## src/rtl/hl_reset_sequencer.sv

```systemverilog
// Board reset sequencer: PLL lock/settle, PHY reset pulse, then core reset release; debounced button restarts.
// Outputs are registered and change on the same edge as state_dbg; inputs add 2 cycles of synchronizer latency.
module hl_reset_sequencer #(
  parameter int unsigned DEBOUNCE_CYCLES = 1000000,
  parameter int unsigned SETTLE_CYCLES   = 50000,
  parameter int unsigned PHY_RST_CYCLES  = 500000,
  parameter int unsigned CORE_RST_CYCLES = 1024
) (
  input  logic       clk50mhz,
  input  logic       extreset,
  input  logic       btn_n,
  input  logic       pll_locked,
  output logic       core_reset,
  output logic       phy_reset_n,
  output logic       ready,
  output logic [2:0] state_dbg
);

  localparam int unsigned MAX_SP  = (SETTLE_CYCLES > PHY_RST_CYCLES) ? SETTLE_CYCLES : PHY_RST_CYCLES;
  localparam int unsigned SEQ_MAX = (MAX_SP > CORE_RST_CYCLES) ? MAX_SP : CORE_RST_CYCLES;
  localparam int unsigned CNT_W   = $clog2(SEQ_MAX) + 1;
  localparam int unsigned DB_W    = $clog2(DEBOUNCE_CYCLES) + 1;

  localparam logic [CNT_W-1:0] SETTLE_LAST = CNT_W'(SETTLE_CYCLES - 1);
  localparam logic [CNT_W-1:0] PHY_LAST    = CNT_W'(PHY_RST_CYCLES - 1);
  localparam logic [CNT_W-1:0] CORE_LAST   = CNT_W'(CORE_RST_CYCLES - 1);
  localparam logic [DB_W-1:0]  DB_LAST     = DB_W'(DEBOUNCE_CYCLES - 1);

  typedef enum logic [2:0] {
    S_HOLD      = 3'd0,
    S_WAIT_LOCK = 3'd1,
    S_SETTLE    = 3'd2,
    S_PHY_RST   = 3'd3,
    S_CORE_RST  = 3'd4,
    S_RUN       = 3'd5
  } state_e;

  state_e           state_q, state_d;
  logic [CNT_W-1:0] cnt_q, cnt_d, cnt_last, cnt_inc;
  logic [DB_W-1:0]  db_cnt_q, db_cnt_d;
  logic             db_q, db_d;
  logic [1:0]       btn_sync_q, btn_sync_d;
  logic [1:0]       lock_sync_q, lock_sync_d;
  logic             core_reset_q, core_reset_d;
  logic             phy_reset_n_q, phy_reset_n_d;
  logic             ready_q, ready_d;
  logic             btn_press;
  logic             lock_ok;

  assign lock_ok = lock_sync_q[1];

  // Debouncer: a flip needs DEBOUNCE_CYCLES consecutive samples opposite to the held value.
  always_comb begin
    btn_sync_d  = {btn_sync_q[0], btn_n};
    lock_sync_d = {lock_sync_q[0], pll_locked};
    db_d        = db_q;
    db_cnt_d    = '0;
    btn_press   = 1'b0;
    if (btn_sync_q[1] != db_q) begin
      if (db_cnt_q == DB_LAST) begin
        db_d      = ~db_q;
        btn_press = db_q;
      end else begin
        db_cnt_d = db_cnt_q + DB_W'(1);
      end
    end
  end

  always_comb begin
    cnt_inc = (&cnt_q) ? cnt_q : cnt_q + CNT_W'(1);
    case (state_q)
      S_SETTLE:  cnt_last = SETTLE_LAST;
      S_PHY_RST: cnt_last = PHY_LAST;
      default:   cnt_last = CORE_LAST;
    endcase
  end

  // Lock loss outranks the button, which outranks the dwell counter finishing.
  always_comb begin
    state_d = state_q;
    cnt_d   = '0;
    case (state_q)
      S_HOLD:      state_d = S_WAIT_LOCK;
      S_WAIT_LOCK: if (lock_ok) state_d = S_SETTLE;
      S_SETTLE, S_PHY_RST, S_CORE_RST: begin
        if (!lock_ok || btn_press) begin
          state_d = S_WAIT_LOCK;
        end else if (cnt_q == cnt_last) begin
          case (state_q)
            S_SETTLE:  state_d = S_PHY_RST;
            S_PHY_RST: state_d = S_CORE_RST;
            default:   state_d = S_RUN;
          endcase
        end else begin
          cnt_d = cnt_inc;
        end
      end
      S_RUN:       if (!lock_ok || btn_press) state_d = S_WAIT_LOCK;
      default:     state_d = S_HOLD;
    endcase
    core_reset_d  = (state_d != S_RUN);
    phy_reset_n_d = (state_d == S_CORE_RST) || (state_d == S_RUN);
    ready_d       = (state_d == S_RUN);
  end

  always_ff @(posedge clk50mhz) begin
    btn_sync_q  <= btn_sync_d;
    lock_sync_q <= lock_sync_d;
    if (extreset) begin
      state_q       <= S_HOLD;
      cnt_q         <= '0;
      db_q          <= 1'b1;
      db_cnt_q      <= '0;
      core_reset_q  <= 1'b1;
      phy_reset_n_q <= 1'b0;
      ready_q       <= 1'b0;
    end else begin
      state_q       <= state_d;
      cnt_q         <= cnt_d;
      db_q          <= db_d;
      db_cnt_q      <= db_cnt_d;
      core_reset_q  <= core_reset_d;
      phy_reset_n_q <= phy_reset_n_d;
      ready_q       <= ready_d;
    end
  end

  assign core_reset  = core_reset_q;
  assign phy_reset_n = phy_reset_n_q;
  assign ready       = ready_q;
  assign state_dbg   = state_q;

endmodule
```

## config.mk

```make
export PLATFORM = ihp-sg13g2
export DESIGN_NAME = hl_reset_sequencer
export DESIGN_NICKNAME = d
export VERILOG_FILES = /design/src/rtl/hl_reset_sequencer.sv
export SDC_FILE = /design/constraint.sdc
export NUM_CORES = 1
export LEC_CHECK = 0
export BUFFER_PORTS_ARGS = -buffer_cell sg13g2_buf_2
export CAP_MARGIN = 20
export CORE_ASPECT_RATIO = 0.5
export CORE_UTILIZATION = 30
export CTS_BUF_LIST = sg13g2_buf_8
export CTS_CLUSTER_DIAMETER = 200
export DETAILED_ROUTE_END_ITERATION = 8
export PLACE_DENSITY_LB_ADDON = 0.1
export RECOVER_POWER = 50
export SETUP_SLACK_MARGIN = 0.5
export SYNTH_ARGS = -nofsm -noshare
export SYNTH_HDL_FRONTEND = slang
export SYNTH_SLANG_ARGS = --single-unit
```

## constraint.sdc

```tcl
create_clock -name clk50mhz -period 3.4 [get_ports clk50mhz]
set_clock_uncertainty 0.1 [all_clocks]
set_input_delay 0.17 -clock clk50mhz [delete_from_list [all_inputs] [get_ports clk50mhz]]
set_output_delay 0.17 -clock clk50mhz [all_outputs]
set_load 0.03 [all_outputs]
```

==> flow_summary.toml <==
[global_routing]
grt_overflow_total = 0
track_usage_pct = 3.735
grt_pass1_vias = 1866
grtUsagemetal3_pct = 5.977
grt_start_max_net_pins = 9
top_usage_layer = "Metal2"
grt_pass1_wl_mm = 11.06
grt_antenna_before_repair = 0
grt.metal2_usage_pct = 9.341
grt_util_metal4_pct = 0

[logic_synthesis]
syn_area_um2 = 4605
yosys.area_share.simple_pct = 28.37
netlist_instances = 261
ys_types = 32
synth_comb_area_leader = "simple AND/OR/NAND/NOR gates"
synthXorXnorAreaFrac_pct = 9.141
synth_compound_area_share_pct = 5.359
synth_area_leaders = "dfrbpq_1 54%, nor2_1 6.9%, xnor2_1 5.7%"
yosys.area.top_type = "dfrbpq_1"
synth_area_per_cell_um2 = 17.64
synth_mux_area_share_pct = 0.3940
synth-seq-cells = 51
yosysTopAreaCellShare_pct = 54.26
ys_seq_area_share_pct = 54.26
ys.warnings.count = 1

[drt]
vias = 1848
drt_wl_total_mm = 6.691
vias_per_cell = 5.484
wl_per_cell_um = 19.85
firstDrtPassIters = 4
antenna_left = 0
drc = 0
drt_iter0_markers = 92

[pwr]
total_power_mw = 1.194
power.share.switching_pct = 14.65
power_frac_clock_pct = 29.7
ir_worst_vdd_uv = 1906
p_int_mw = 1.019
p_per_area_nw_per_um2 = 225.2
power.leakage_nw = 588.3
p_switching_uw = 175.0
seqPwrFrac_pct = 68.2
combPwrFrac_pct = 2.1

[floorplan]
start_util_pct = 31.69
die-area_um2 = 25770
io-pin-count = 10
rows = 22
nWellTaps = 0
die_h_um = 122.6
core_area_um2 = 14530
die_w_um = 210.2

[sta]
finalSetupViolCount = 0
drv_fanout = 0
hold_viol_final = 0
fin_crit_sh_pct = 50.38
relSlewSlack_pct = 85.13
worst_slew_pin_slew_ns = 0.3728
max_freq_mhz = 583.8
finalMaxSlewViolations = 0
finalCriticalPeriod_ns = 1.713
setup-tns-final_ns = 0
rsz0062_at_grt = "no"

[critical_path]
path_buf_inv = 1
path_cells = "nand4_1 -> nor4_1 -> nand3_1 -> or2_1 -> nand4_1 -> buf_1 -> nor3_1"
worst-setup-path-type = "flop to flop"
critPathArrivalTime_ns = 1.67
crit_path_frequent_cell = "nand4_1"
crit_slowest_cell = "nor4_1"
worstSetupEndpointType = "flop"
worst_ep_required_time_ns = 3.35
start_kind = "flop"
cpPeakStageDelay_ns = 0.25
worst-path-max-fanout = 8
crit_family = "simple AND/OR/NAND/NOR gates"

[clocking]
clk_latency_ns = 0.18
numCtsBuffers = 9
clk_pin_slew_worst_paths_ns = 0.03
cts_root_buf = "buf_8"
clock_sinks = 51
ctsLongestPathBuffers = 2
cts_tree = "done"
htreeDepth = 3
cts_setup_buffers = 0

[cells_and_area]
final-seq-area_um2 = 2498
drive_above_1_share_pct = 5.638
n_antenna_cell = 0
final_net_count = 338
synthToLayoutAreaGrowth_pct = 15.17
multi_input_area_um2 = 1981
fill_cells = 943

[place]
routabilityCongestion = 0.4355
hpwl_mm = 4.973
numPortBuffers = 9

[min_path]
hp-class = "input port to flop"

[job]
cap_violations = 0

[outcome]
outcome = "finished, final reports clean"
cell type report:
type | count | area share, %
Inverter | 11 | 1.129
Timing Repair Buffer | 18 | 2.908
Clock buffer | 9 | 4.003
Sequential cell | 51 | 47.11
Tie cell | 51 | 6.979
Clock inverter | 5 | 0.5132
Multi-Input combinational cell | 192 | 37.36
cells in the mapped netlist:
cell       n
dfrbpq_1  51
nor2_1    44
xnor2_1   18
nand3_1   15
nand4_1   13
nand2_1   12
a21oi_1   11
inv_1     11
xor2_1    11
nor3_1     9
and2_1     7
o21ai_1    7
nand2b_1   5
a221oi_1   4
and3_1     4
buf_1      4
nor2b_1    4
nor4_1     4
and4_1     3
and4_2     3
nor3_2     3
or2_1      3
a21o_1     2
buf_2      2
nand3b_1   2
nor4_2     2
or4_1      2
mux2_1     1
nand2_2    1
nor2_2     1
or3_1      1
tiehi      1
cells in the final DEF, fill, tap and decap left out, drive strengths merged:
cell type,synthesis,routed
nor2b,4,4
nor3,12,12
nand2,13,13
or2,3,3
xnor2,18,18
dfrbpq,51,51
a221oi,4,4
nor2,45,45
nand3b,2,2
or3,1,1
a21o,2,2
nand4,13,13
buf,6,25
and3,4,4
mux2,1,1
or4,2,2
nor4,6,6
nand2b,5,5
tiehi,1,51
and2,7,7
xor2,11,11
nand3,15,15
and4,6,6
inv,11,16
o21ai,7,7
dlygate4sd3,0,2
a21oi,11,11
path summary, 6_finish.rpt:
path	end	cells after the start	slack [ns]	from
hold reg to reg	lock_sync_q[1]$_DFF_P_	0	0.09	lock_sync_q[0]$_DFF_P_
hold / removal	state_dbg[0]$_SDFF_PP0_	2	0.05	extreset
setup / recovery	cnt_q[3]$_SDFFE_PP0N_	7	1.69	db_cnt_q[16]$_SDFF_PP0_
setup reg to reg	cnt_q[3]$_SDFFE_PP0N_	7	1.69	db_cnt_q[16]$_SDFF_PP0_
repair_timing:
item,4_1_cts,5_1_grt
hold buffers,2,0
resized for setup,0,0
endpoints found under the hold margin,2,0
power by group through the flow:
| stage | Sequential (mW) | Clock, mW | Combinational, mW |
|---|---|---|---|
| floorplan | 0.824 | 0 | 0.0160 |
| global placement | 0.823 | 0 | 0.0237 |
| detailed placement | 0.823 | 0 | 0.0239 |
| CTS | 0.814 | 0.371 | 0.0253 |
| global route | 0.814 | 0.394 | 0.0291 |
| finish | 0.815 | 0.354 | 0.0253 |
state kept, by name, indices dropped and copies added (netlist names):
name	count
db_q	1
lock_sync_q	2
cnt_q	20
core_reset	1
state_dbg	3
db_cnt_q	21
ready	1
btn_sync_q	2
metal layers:
metal	vias to the layer above	wire, um
Metal4	0	6
Metal2	803	3868
Metal1	1041	-
Metal5	-	0
Metal3	4	2816
metrics by stage:
stage	area (um2)	hold slack, ns	utilization (%)	setup slack (ns)	instances
global route	5303	0.03821	36.50	1.507	337
floorplan	4968	0.08358	-	1.965	311
CTS	5325	0.03909	36.65	1.638	337
global placement	5053	0.08434	34.78	1.740	321
detailed placement	5053	0.08422	34.78	1.663	321
finish	5303	0.04698	36.50	1.687	337
kinds of logic after synthesis:
| logic type | count (synthesis) |
|---|---|
| flip-flops | 51 |
| AND/OR/NAND/NOR | 138 |
| other | 1 |
| XOR/XNOR | 29 |
| multiplexers | 1 |
| buffers and inverters | 17 |
| AO/OA/AOI/OAI | 24 |
Note: power is estimated with default switching activity, not from simulation.
